$ cat src/rtl/aes_pkg.sv
// aes_pkg: shared AES block width, ShiftRows mode encodings and the byte-permutation helper.
package aes_pkg;
    localparam int AES_BLOCK_W = 128;
    localparam logic [1:0] AES_MODE_PASS = 2'd0;
    localparam logic [1:0] AES_MODE_FWD  = 2'd1;
    localparam logic [1:0] AES_MODE_INV  = 2'd2;

    // Column-major state: byte b is row b%4, column b/4; row r rotates by r columns.
    function automatic logic [AES_BLOCK_W-1:0] aes_shift_rows(input logic [AES_BLOCK_W-1:0] state, input logic inv);
        logic [AES_BLOCK_W-1:0] res;
        int src;
        res = '0;
        for (int b = 0; b < 16; b++) begin
            src = 4 * ((inv ? (b / 4 - b % 4 + 4) : (b / 4 + b % 4)) % 4) + b % 4;
            res[127 - 8 * b -: 8] = state[127 - 8 * src -: 8];
        end
        return res;
    endfunction
endpackage

$ cat src/rtl/aes_shift_rows_comb.sv
// aes_shift_rows_comb: one 128-bit lane of ShiftRows / InvShiftRows / pass, purely combinational.
module aes_shift_rows_comb
    import aes_pkg::*;
(
    input  logic [AES_BLOCK_W-1:0] state,
    input  logic [1:0]             mode,
    output logic [AES_BLOCK_W-1:0] result
);
    always_comb result = (mode == AES_MODE_FWD) ? aes_shift_rows(state, 1'b0) :
                         (mode == AES_MODE_INV) ? aes_shift_rows(state, 1'b1) : state;
endmodule

$ cat src/rtl/aes_shift_rows_pipe.sv
// aes_shift_rows_pipe: multi-lane ShiftRows stage followed by an elastic register pipe with
// valid/ready handshaking; empty stages absorb beats while downstream stages are stalled.
module aes_shift_rows_pipe
    import aes_pkg::*;
#(
    parameter int LANES       = 1,
    parameter int PIPE_STAGES = 1,
    parameter int TAG_W       = 8
) (
    input  logic                         clk,
    input  logic                         rst,
    input  logic                         in_valid,
    output logic                         in_ready,
    input  logic [AES_BLOCK_W*LANES-1:0] in_data,
    input  logic [1:0]                   in_mode,
    input  logic [TAG_W-1:0]             in_tag,
    output logic                         out_valid,
    input  logic                         out_ready,
    output logic [AES_BLOCK_W*LANES-1:0] out_data,
    output logic [TAG_W-1:0]             out_tag
);
    localparam int DW   = AES_BLOCK_W * LANES;
    localparam int LAST = PIPE_STAGES - 1;

    logic [DW-1:0]          perm;
    logic [PIPE_STAGES-1:0] load;
    logic [PIPE_STAGES-1:0] valid_d, valid_q;
    logic [DW-1:0]          data_d [PIPE_STAGES];
    logic [DW-1:0]          data_q [PIPE_STAGES];
    logic [TAG_W-1:0]       tag_d  [PIPE_STAGES];
    logic [TAG_W-1:0]       tag_q  [PIPE_STAGES];

    genvar l;
    for (l = 0; l < LANES; l++) begin : g_lane
        aes_shift_rows_comb u_comb (
            .state  (in_data[AES_BLOCK_W*l +: AES_BLOCK_W]),
            .mode   (in_mode),
            .result (perm[AES_BLOCK_W*l +: AES_BLOCK_W])
        );
    end

    // A stage loads if it or any stage downstream of it is empty, or the output drains.
    always_comb begin
        logic acc;
        load = '0;
        acc  = out_ready;
        for (int k = LAST; k >= 0; k--) begin
            acc     = acc | ~valid_q[k];
            load[k] = acc;
        end
    end

    always_comb begin
        valid_d = valid_q;
        data_d  = data_q;
        tag_d   = tag_q;
        for (int k = 0; k < PIPE_STAGES; k++) begin
            if (load[k]) begin
                if (k == 0) begin
                    valid_d[k] = in_valid;
                    data_d[k]  = in_valid ? perm : data_q[k];
                    tag_d[k]   = in_valid ? in_tag : tag_q[k];
                end else begin
                    valid_d[k] = valid_q[k-1];
                    data_d[k]  = valid_q[k-1] ? data_q[k-1] : data_q[k];
                    tag_d[k]   = valid_q[k-1] ? tag_q[k-1] : tag_q[k];
                end
            end
        end
    end

    always_ff @(posedge clk) begin
        if (rst) begin
            valid_q <= '0;
            data_q  <= '{default: '0};
            tag_q   <= '{default: '0};
        end else begin
            valid_q <= valid_d;
            data_q  <= data_d;
            tag_q   <= tag_d;
        end
    end

    assign in_ready  = load[0];
    assign out_valid = valid_q[LAST];
    assign out_data  = data_q[LAST];
    assign out_tag   = tag_q[LAST];
endmodule

$ cat config.mk
export PLATFORM = asap7
export DESIGN_NAME = aes_shift_rows_pipe
export DESIGN_NICKNAME = d
export VERILOG_FILES = /design/src/rtl/aes_pkg.sv /design/src/rtl/aes_shift_rows_comb.sv /design/src/rtl/aes_shift_rows_pipe.sv
export SDC_FILE = /design/constraint.sdc
export NUM_CORES = 1
export LEC_CHECK = 0
export ABC_AREA = 1
export BUFFER_PORTS_ARGS = -buffer_cell BUFx2_ASAP7_75t_R
export CORE_AREA = 1.5 1.5 20.9 21.1
export CORNER = WC
export DETAILED_ROUTE_END_ITERATION = 8
export DIE_AREA = 0 0 22.4 22.6
export GPL_TIMING_DRIVEN = 0
export PLACE_DENSITY = 0.67
export SLEW_MARGIN = 30
export SYNTH_ARGS = -nofsm -noshare
export SYNTH_HDL_FRONTEND = slang
export SYNTH_SLANG_ARGS = --single-unit
$ cat constraint.sdc
# times in ps, capacitances in fF
create_clock -name clk -period 350 [get_ports clk]
set_clock_uncertainty 10 [all_clocks]
set_input_delay 70 -clock clk [delete_from_list [all_inputs] [get_ports clk]]
set_output_delay 70 -clock clk [all_outputs]
set_load 1 [all_outputs]
---- Yosys cells after proc, flatten, opt, wreduce, memory -nomap -nowiden ----
Index checks and enable logic that the tools add are counted.
operators by class
  $lt $le $gt $ge ......................... 0
  bitwise gates (word level) .............. 2
  eq/ne operators ......................... 2
  divide/modulo/power cells ............... 0
  add/subtract/negate cells ............... 0
  multipliers ............................. 0
  reduce and logical (&&, ||, !) cells .... 1
  shifts and indexed selects .............. 0
  multiplexer cells ....................... 2
operators with widths
  cell                  number
  $mux W120             2
  $eq A2 B1 Y1 const B  1
  $eq A2 B2 Y1 const B  1
  $reduce_and A2 Y1     1
  $not A1 Y1            1
  $or A1 B1 Y1          1
word-level totals
  ROM bits ................................ 0
  input bits .............................. 142
  bits in registers ....................... 137
  logic and storage cells ................. 10
  memory bits (writable) .................. 0
  latch bits .............................. 0
  memories ................................ 0

---- Logic depth before layout (Yosys ltp) ----
Gate-level depths: netlist of run 1.
  depth after elaboration ................. 3
  depth in mapped cells ................... 6
  mapped depth without buffers ............ 5

---- Hierarchy ----
From an unflattened synthesis of run 1, not the netlist that was laid out.
second synthesis, totals
  cells, all modules ...................... 1272
  area total of the unflattened synthesis .. 144.152 um^2
by module, submodules not included
  module               cells each  instances  seq. area each (um^2)  area each (um^2)
  aes_shift_rows_pipe  731         1          39.949                 90.206
  aes_shift_rows_comb  541         1          0.000                  53.946

---- Least setup slack after synthesis of run 1 ----
OpenSTA, ideal clock, no wires.
  kind .................................... register to register
  from .................................... reg valid_q (netlist: out_valid)
  to ...................................... reg data_q, in the netlist out_data[104]
  cell stages (with the launch flop) ...... 7
  data required time ...................... 310.0 ps
  arrival time ............................ 296.2 ps
  path slack .............................. 13.8 ps
  path through ............................ DFFHQNx1 > OAI21x1 > BUFx3 > BUFx4f > BUFx3 > AOI21x1 > AOI21x1
between the ends
  longest elaborated chain between the ends .. 3
RTL lines
  element                      line                       source
  from (decl)                  aes_shift_rows_pipe.sv:27  logic [PIPE_STAGES-1:0] valid_d, valid_q;
  from (signal assigned)       aes_shift_rows_pipe.sv:78  valid_q <= valid_d;
  $not A1 Y1                   aes_shift_rows_pipe.sv:48  acc = acc | ~valid_q[k];
  $or A1 B1 Y1                 aes_shift_rows_pipe.sv:48
  $reduce_and A2 Y1 (no line)  --
  to (signal assigned)         aes_shift_rows_pipe.sv:79  data_q <= data_d;
  to (decl)                    aes_shift_rows_pipe.sv:29  logic [DW-1:0] data_q [PIPE_STAGES];
No other way between the ends.
A chain may end at the register's enable or synchronous reset.

---- Worst setup path after layout of run 1 ----
  from .................................... reg valid_q (netlist: out_valid)
  to ...................................... out in_ready
between the ends
  longest elaborated chain between the ends .. 2
RTL lines
  element       line                       source
  $not A1 Y1    aes_shift_rows_pipe.sv:48
  $or A1 B1 Y1  aes_shift_rows_pipe.sv:48
  to (decl)     aes_shift_rows_pipe.sv:13  output logic in_ready,
No other way between the ends.

==> impl_metrics.json, run 1 <==
{
  "status": "finished with violations",
  "failed_checks": "setup timing",
  "avgSynthCellArea_um2": 0.116,
  "register_area_um2": 39.9,
  "gr-total-overflow": 0,
  "drive_gt1_frac": 0.443,
  "critPathMaxStageDelay_ps": 87,
  "path_cells": "INVx1 > NAND2x1 > BUFx3",
  "hold_class": "input port to flop",
  "p_per_area_mw_per_mm2": 6550,
  "rsz0062_at_grt": "yes",
  "finalCritPeriodShare": 1.07,
  "end_kind": "output port",
  "layout_common_cells": "BUFx2 (608), INVx1 (234), AOI21x1 (225), NAND2x1 (159), BUFx3 (159)",
  "postRouteAntennaNets": 0,
  "min_period_ps": 374,
  "synth-seq-cells": 137,
  "hold_viol_final": 0,
  "grt_pass1_wl_um": 6330,
  "finalWorstSetupSlack_ps": -24.5,
  "drv_slew": 0,
  "routabilityCongestion": 0.567,
  "post-dp-hpwl_um": 3160,
  "synth_top_area_share": 0.308,
  "grt.total_usage": 0.101,
  "grt_pass1_vias": 11100,
  "ir_drop_uv": 2860,
  "rows": 72,
  "clkSlewWorstSetupHoldPaths_ps": 24,
  "power.leakage_uw": 2.21,
  "multi_input_area_um2": 72.5,
  "htree_levels": 4,
  "syn_inst": 1118,
  "syn-num-nets": 1260,
  "cts_buffer_depth": 2,
  "tritoncts": "done",
  "startpoint_type": "flop",
  "io_pins": 280,
  "fin_nets": 1976,
  "die_x_um": 22.4,
  "dr.first_iter.drc_count": 113,
  "root_buffer": "BUFx4",
  "start_util": 0.344,
  "wl_per_cell_um": 2.26,
  "cts_buffers": 17,
  "cap_violations": 0,
  "area_growth_pct": 49.7,
  "ys_seq_area_frac": 0.308,
  "fin_hold_ws_ps": 7.84,
  "synth_area_leaders": "DFFHQNx1 (31%), AOI21x1 (20%), NAND2x1 (11%), INVx1 (8.0%), NAND3x1 (7.8%)",
  "synth_area_leader_cell": "DFFHQNx1",
  "final_common_cell": "BUFx2",
  "insertion_delay_ps": 127,
  "drt-total-wl_um": 4500,
  "cp_slowest_cell": "DFFHQNx1",
  "path_class": "flop to output port",
  "power_uw": 1270,
  "grt_max_degree": 17,
  "vias": 12400,
  "worstPathMaxFanout": 2,
  "drc": 0,
  "setup_viol": 4,
  "post-route-util": 0.514,
  "synth_cell_types": 18,
  "worst_pin_slew_ps": 123,
  "netlist_area_um2": 130,
  "core_um2": 377,
  "critPathArrivalTime_ps": 294,
  "dr.pass1.iters": 4,
  "die_height_um": 22.6,
  "fill_cells": 1845,
  "ys_warn_count": 1,
  "die_area_um2": 506,
  "tns_ps": -35.7,
  "cts.sinks": 137,
  "diodes": 0,
  "portBuffers": 278,
  "critPathRequiredTime_ps": 270,
  "viasPerCell": 6.21,
  "timing.fmax_ghz": 2.67,
  "slew_headroom": 0.616
}
## stage by stage
step | setup slack (ps) | instances | area (µm²)
6_report | -24.5 | 1991 | 194
3_3_place_gp | -52.0 | 1540 | 154
5_1_grt | -42.2 | 1991 | 194
4_1_cts | -27.5 | 1880 | 184
3_5_place_dp | -52.0 | 1540 | 154
2_1_floorplan | 13.8 | 1118 | 130
## path summary, 6_finish.rpt
path	slack (ps)	endpoint	cells after the start	from
worst max register to register	10	out_data[78]	7	out_valid
worst min register to register	77	out_data[29]	1	out_data[29]
worst min-delay path	8	out_data[7]	4	in_data[7]
worst max-delay path	-24	in_ready	3	out_valid
## report_power, final
group	total (µW)	internal [µW]	switching [µW]	leakage [µW]
Clock	461	295	166	0.138
Sequential	421	403	16.9	0.388
Combinational	389	182	205	1.69
## cells in the mapped netlist, drive strengths merged
cell type	n
AND3	63
NOR2	105
INV	239
AOI22	1
BUF	83
XOR2	1
AOI211	40
NAND3	63
OA21	1
DFFHQN	137
OAI21	1
NAND2	159
AOI21	225
## critical path: cells and delay by family (launching register included)
kind          cells  cell delay [ps]
buf+inv           2               60
flops             1               87
simple gates      1               21
## area by class of cell
cell class	instances	share of cell area
Timing Repair Buffer	697	0.272
Multi-Input combinational cell	659	0.374
Sequential cell	137	0.206
Buffer	83	0.0375
Tap cell	144	0.0217
Clock buffer	25	0.0307
Inverter	239	0.0544
Clock inverter	7	0.00353
## routing by layer
metal  share of wire  global-route usage  up-vias  wire [µm]
M5             0.039              0.0272        0        174
M1                 -                   -     4910          -
M4              0.11              0.0384      142        517
M6                 0                   0        0          0
M2              0.36               0.223     6527       1640
M3              0.48               0.203      785       2170
M7                 0                   0        -          0
## flip-flops by register name, summed over array words and instances (netlist names)
register and count:
out_data 128, out_tag 8, out_valid 1
## kinds of logic after synthesis
| group | share of synthesized area |
|---|---|
| AND/OR/NAND/NOR | 0.299 |
| buffers and inverters | 0.132 |
| AO/OA/AOI/OAI | 0.259 |
| flip-flops | 0.308 |
| XOR/XNOR | 0.00124 |
## repair_timing
| item | in CTS | in global routing |
|---|---|---|
| endpoints found under the setup margin | 216 | 235 |
| resized for setup | 53 | 111 |
| hold buffers | 236 | 30 |
| pin swaps | 2 | 0 |
| hold endpoints to repair | 136 | 30 |
| setup buffers | 72 | 80 |
| cloned | 0 | 1 |
Note: power is estimated with default switching activity, not from simulation.
==> run 2: changes to the inputs <==
--- a/config.mk
+++ b/config.mk
@@ -5,12 +5,11 @@
 export SDC_FILE = /design/constraint.sdc
 export NUM_CORES = 1
 export LEC_CHECK = 0
-export ABC_AREA = 1
 export BUFFER_PORTS_ARGS = -buffer_cell BUFx2_ASAP7_75t_R
-export CORE_AREA = 1.5 1.5 20.9 21.1
+export CORE_AREA = 1.5 1.5 20.2 20.4
 export CORNER = WC
 export DETAILED_ROUTE_END_ITERATION = 8
-export DIE_AREA = 0 0 22.4 22.6
+export DIE_AREA = 0 0 21.7 21.9
 export GPL_TIMING_DRIVEN = 0
 export PLACE_DENSITY = 0.67
 export SLEW_MARGIN = 30
==> run 2 against run 1 <==
- wire length is 8.6% lower
- first-iteration DRC count is 8.8% lower
- sequential cell count stayed put
- maximum frequency is 2.1% higher
- worst setup slack better by 7.7 ps
- highest routed layer unchanged
- worst hold slack better by 1.7 ps
- the run still ends with setup timing unresolved
==> impl_metrics.json, run 2 <==
{
  "status": "finished with violations",
  "failed_checks": "setup timing",
  "critPathRequiredTime_ps": 444,
  "synth_fa_ha_area_frac": 0,
  "path_class": "flop to flop",
  "wl_per_cell_um": 2.56,
  "setup_viol": 129,
  "vias": 11000,
  "drive_gt1_frac": 0.588,
  "synth_area_leaders": "DFFHQNx1 (33%), OA31x2 (17%), AOI21x1 (9.4%), AND3x1 (9.3%), BUFx2 (5.9%)",
  "power.leakage_uw": 2.13,
  "worstPathMaxFanout": 10,
  "ys_warn_count": 1,
  "ir_drop_uv": 2550,
  "diodes": 0,
  "synthTopCellsByCount": "INVx1 (141), DFFHQNx1 (137), AND3x1 (127)",
  "core_um2": 348,
  "ys_seq_area_frac": 0.333,
  "rows": 69,
  "viasPerCell": 6.83,
  "r2r-end": "out_data[83]",
  "portBuffers": 278,
  "holdPathStages": 3,
  "area_growth_pct": 43.0,
  "postRouteAntennaNets": 0,
  "grt_max_degree": 17,
  "drv_slew": 0,
  "fill_cells": 1803,
  "final_cells": 1606,
  "start_util": 0.345,
  "dp.cells": 1352,
  "finalWorstSetupSlack_ps": -16.8,
  "rsz0062_at_grt": "yes",
  "grt_pass1_wl_um": 5820,
  "finalCritPeriodShare": 1.05,
  "drt-total-wl_um": 4110,
  "critPathArrivalTime_ps": 461,
  "syn-num-nets": 1078,
  "synth_area_leader_cell": "DFFHQNx1",
  "gr-total-overflow": 0,
  "layout_common_cells": "BUFx2 (482), INVx1 (139), DFFHQNx1 (137), AND3x1 (127), BUFx3 (106)",
  "drc": 0,
  "cap_violations": 0,
  "insertion_delay_ps": 127,
  "synth_cell_types": 19,
  "rr_worst_depth": 7,
  "slew_headroom": 0.631,
  "yosysMostFrequentCell": "INVx1",
  "hold_start": "in_data[31]",
  "hold_viol_final": 0,
  "register_area_um2": 39.9,
  "syn_inst": 936,
  "cts.sinks": 137,
  "timing.fmax_ghz": 2.73,
  "r2r_start": "out_valid",
  "die_height_um": 21.9,
  "fin_nets": 1597,
  "synth_comb_area_leader": "compound AO/OA/AOI/OAI gates",
  "p_per_area_mw_per_mm2": 6750,
  "final_area_um2": 172,
  "hold_class": "input port to flop",
  "synth_compound_area_frac": 0.357,
  "synth_top_area_share": 0.333,
  "dr.pass1.iters": 4,
  "synthSimpleGateAreaFrac": 0.170,
  "clkSlewWorstSetupHoldPaths_ps": 25,
  "netlist_area_um2": 120,
  "hold_end": "out_data[31]",
  "cts_buffers": 17,
  "largest_reg_flops": 128,
  "die_x_um": 21.7,
  "synth_xor_xnor_area_share": 0.00279,
  "synth_ff_type": "DFFHQNx1",
  "grt.total_usage": 0.0996,
  "postPlaceCellArea_um2": 144,
  "multi_input_area_um2": 63.6,
  "min_period_ps": 367,
  "cts_buffer_depth": 2,
  "io_pins": 280,
  "startpoint_type": "flop",
  "tritoncts": "done",
  "async_flop_share": 0,
  "grt_pass1_vias": 9918,
  "worst_pin_slew_ps": 118,
  "dr.first_iter.drc_count": 103,
  "end_kind": "flop",
  "die_area_um2": 475,
  "r2r_slack_ps": -17,
  "final_common_cell": "BUFx2",
  "avgSynthCellArea_um2": 0.128,
  "post-dp-hpwl_um": 3000,
  "routabilityCongestion": 0.573,
  "synth-seq-cells": 137,
  "htree_levels": 4,
  "root_buffer": "BUFx4"
}
==> run 2: cell count changes in the layout (fill, tap and decap cells not counted), sizes merged, moves of 40 or more <==
cell / delta
NAND2: -119
AND2: +65
BUF: -156
AOI21: -128
AND3: +64
AO21: +63
INV: -97
AOI211: -40
OA211: +40
NAND3: -63
OA31: +96
NOR2: -105
==> run 2: cell type report <==
cell class	instances	area share
buffer	124	0.0780
tap	138	0.0234
clock inverter	8	0.00374
multi-input combinational	533	0.370
inverter	141	0.0361
sequential	137	0.233
timing repair buffer	501	0.228
clock buffer	24	0.0281
==> run 2: logic make-up (layout without fill, tap and decap cells) <==
family,count (synthesis),in the layout
buf+inv,266,798
xor+xnor,2,2
compound gates,298,298
simple gates,233,233
flops,137,137
==> run 2: layer usage <==
layer  global-route usage  wire length [µm]  up-vias
M4                 0.0408               488      211
M1                      -                 -     4153
M6                      0                 0        0
M7                      0                 0        -
M3                  0.193              1900      837
M5                 0.0377               237        0
M2                  0.216              1490     5766
==> run 2: report_power, final <==
part | internal (µW) | total, µW | switching [µW]
sequential | 403 | 421 | 17.7
clock | 232 | 386 | 154
combinational | 196 | 352 | 154
total | 831 | 1160 | 326
==> run 2: worst max path at each step <==
stage	start	to	slack, ps	depth (start not counted)
detailed placement	out_ready	out_data[117]	-27	6
floorplan	out_valid	out_data[117]	22	5
CTS	out_valid	out_data[101]	-13	8
global placement	out_ready	out_data[117]	-29	6
global route	out_valid	out_data[101]	-27	8
finish	out_valid	out_data[83]	-17	7
==> run 2: metrics by stage <==
step	hold WS (ps)	TNS, ps	util	total power, µW	setup WS (ps)
6_report	9.58	-1205	0.493	1160	-16.8
5_1_grt	1.03	-2753	0.493	1190	-27.0
4_1_cts	0.0522	-943	0.467	1130	-13.1
3_5_place_dp	101	-1543	0.415	715	-27.0
3_3_place_gp	99.7	-1617	0.415	713	-29.4
2_1_floorplan	67.5	0	-	620	22.3
==> run 2: timing repair <==
| item | CTS | global route |
|---|---|---|
| gates resized for setup | 84 | 94 |
| setup buffers | 33 | 82 |
| hold buffers | 83 | 16 |
| cloned | 8 | 1 |
| setup endpoints to repair | 149 | 274 |
| pin swaps | 10 | 7 |
| hold endpoints to repair | 86 | 23 |
==> run 2: worst max-delay path, cell delays in order, from the launching register on <==
cell and delay (ps):
DFFHQNx1 80, BUFx3 38, OAI21x1 21, BUFx6f 34
BUFx3 45, BUFx6f 39, AO21x1 31, OA31x2 39
==> run 3: changes to the inputs <==
--- a/config.mk
+++ b/config.mk
@@ -6,12 +6,12 @@
 export NUM_CORES = 1
 export LEC_CHECK = 0
 export BUFFER_PORTS_ARGS = -buffer_cell BUFx2_ASAP7_75t_R
-export CORE_AREA = 1.5 1.5 20.2 20.4
+export CORE_AREA = 1.5 1.5 21.7 21.9
 export CORNER = WC
 export DETAILED_ROUTE_END_ITERATION = 8
-export DIE_AREA = 0 0 21.7 21.9
+export DIE_AREA = 0 0 23.2 23.4
 export GPL_TIMING_DRIVEN = 0
-export PLACE_DENSITY = 0.67
+export PLACE_DENSITY = 0.61
 export SLEW_MARGIN = 30
 export SYNTH_ARGS = -nofsm -noshare
 export SYNTH_HDL_FRONTEND = slang
==> run 3 against run 2 <==
- the run still ends with setup timing unresolved
- total power up 4.1%
- critical path depth rose by 1
- register-to-register slack gained 2 ps
- sequential share of layout area fell by 0.92 points
- worst hold slack improved by 1.9 ps
- wire length increased by 6.0%
- utilization shrank 5.5 points
- design area up 4.1%
- via count grew 3.7%
- sequential power about the same
- final cell count is 5.4% higher
- critical endpoint is now out_data[63]
==> impl_metrics.json, run 3 (same netlist as run 2, synthesis figures left out) <==
{
  "setup_viol": 113,
  "post-dp-hpwl_um": 3170,
  "pwr-share-seq": 0.349,
  "clkSlewWorstSetupHoldPaths_ps": 22,
  "status": "finished with violations",
  "p_comb_frac": 0.309,
  "final_common_cell": "BUFx2",
  "gr-total-overflow": 0,
  "crit_family": "buffers and inverters",
  "insertion_delay_ps": 126,
  "cp_num_cells": 8,
  "tns_ps": -771,
  "diodes": 0,
  "startpoint_type": "flop",
  "r2r_slack_ps": -15,
  "wl_m3_um": 2020,
  "cp_slowest_cell": "DFFHQNx1",
  "worstPathMaxFanout": 10,
  "tritoncts": "done",
  "drc": 0,
  "m4WireLength_um": 440,
  "slew_headroom": 0.616,
  "critPathRequiredTime_ps": 460,
  "p_per_area_mw_per_mm2": 6750,
  "grt_max_degree": 17,
  "fill_cells": 2030,
  "routabilityCongestion": 0.566,
  "p_sw_frac": 0.276,
  "worst_pin_slew_ps": 123,
  "vias": 11400,
  "path_cells": "BUFx3 > OAI21x1 > BUFx6f > BUFx6f > BUFx12f > NAND2x1 > OA211x2 > BUFx2",
  "min_period_ps": 365,
  "grt.total_usage": 0.0925,
  "die_x_um": 23.2,
  "final_area_um2": 179,
  "postPlaceCellArea_um2": 145,
  "r2r-end": "out_data[63]",
  "rr_worst_depth": 8,
  "dr.pass1.iters": 3,
  "fin_nets": 1672,
  "drt-m2-wl_um": 1680,
  "htree_levels": 4,
  "dr.first_iter.drc_count": 155,
  "cts_buffer_depth": 2,
  "end_kind": "flop",
  "post-route-util": 0.438,
  "viasPerCell": 6.72,
  "rsz0062_at_grt": "yes",
  "hold_viol_final": 0,
  "die_area_um2": 543,
  "root_buffer": "BUFx4",
  "timing.fmax_ghz": 2.74,
  "routed.top_layer": "M5",
  "intPower_uw": 871,
  "wl_per_cell_um": 2.57,
  "failed_checks": "setup timing",
  "cts.sinks": 137,
  "critPathMostFrequentCell": "BUFx6f",
  "power.leakage_uw": 2.25,
  "clkPwrFrac": 0.342,
  "holdPathStages": 3,
  "critPathMaxStageDelay_ps": 81,
  "drive_gt1_frac": 0.608,
  "r2r_start": "out_valid",
  "hold_class": "input port to flop",
  "critPathArrivalTime_ps": 475,
  "hold_end": "out_tag[0]",
  "die_height_um": 23.4,
  "fin_hold_ws_ps": 11.5,
  "cts_buffers": 17,
  "power_uw": 1210,
  "path_class": "flop to flop",
  "ir_drop_uv": 2850,
  "core_um2": 408,
  "grt_pass1_vias": 10200,
  "layout_common_cells": "BUFx2 (512), BUFx3 (147), INVx1 (139), DFFHQNx1 (137), AND3x1 (127)",
  "drt-total-wl_um": 4360,
  "area_growth_pct": 48.8,
  "io_pins": 280,
  "hold_start": "in_tag[0]",
  "largest_reg_flops": 128,
  "portBuffers": 278,
  "p_sw_uw": 333,
  "rows": 75,
  "drv_slew": 0,
  "postRouteAntennaNets": 0,
  "finalWorstSetupSlack_ps": -14.9,
  "start_util": 0.294,
  "critPathBufInv": 5,
  "grt_pass1_wl_um": 6100,
  "finalCritPeriodShare": 1.04,
  "cap_violations": 0
}
-- run 3: worst max path at each step --
| stage | from | endpoint | slack, ps |
|---|---|---|---|
| floorplan | out_valid | out_data[117] | 22 |
| global placement | out_ready | out_data[117] | -30 |
| detailed placement | out_ready | out_data[117] | -29 |
| CTS | out_valid | in_ready | -17 |
| global route | out_valid | out_data[63] | -29 |
| finish | out_valid | out_data[63] | -15 |
-- run 3: cell type report --
type,count,area [µm²],area share
buffer,123,13.6,0.0760
clock buffer,26,5.41,0.0303
clock inverter,6,0.481,0.00269
inverter,141,6.20,0.0347
multi-input combinational,533,63.6,0.356
sequential,137,39.9,0.224
tap,150,4.37,0.0245
timing repair buffer,577,45.2,0.253
-- run 3: stage by stage --
| step | cells | worst slack [ps] |
|---|---|---|
| floorplan | 936 | 22.3 |
| global placement | 1364 | -30.3 |
| detailed placement | 1364 | -29.3 |
| CTS | 1598 | -17.4 |
| global route | 1693 | -28.8 |
| finish | 1693 | -14.9 |
-- run 3: metal layers --
| metal | up-vias | global-route usage |
|---|---|---|
| M7 | - | 0 |
| M6 | 0 | 0 |
| M5 | 0 | 0.0355 |
| M4 | 185 | 0.0316 |
| M3 | 786 | 0.177 |
| M2 | 6099 | 0.209 |
| M1 | 4302 | - |
-- run 3: worst reg2reg max path, stage by stage (launching register included) --
cell      delay [ps]
DFFHQNx1          81
BUFx3             38
OAI21x1           21
BUFx6f            35
BUFx6f            38
BUFx12f           33
NAND2x1           16
OA211x2           54
BUFx2             33
-- run 3: power groups by stage --
stage	logic, µW	clock network [µW]	registers (µW)
finish	373	413	421
global route	389	432	422
CTS	341	419	421
detailed placement	279	0	438
global placement	278	0	437
floorplan	185	0	434
-- run 3: repair_timing --
| action | in CTS | in global routing |
|---|---|---|
| setup buffers | 100 | 54 |
| hold endpoints to repair | 97 | 38 |
| gates cloned | 4 | 4 |
| hold buffers | 99 | 38 |
| pin swaps | 3 | 20 |
| gates resized for setup | 116 | 111 |
| setup endpoints to repair | 232 | 273 |
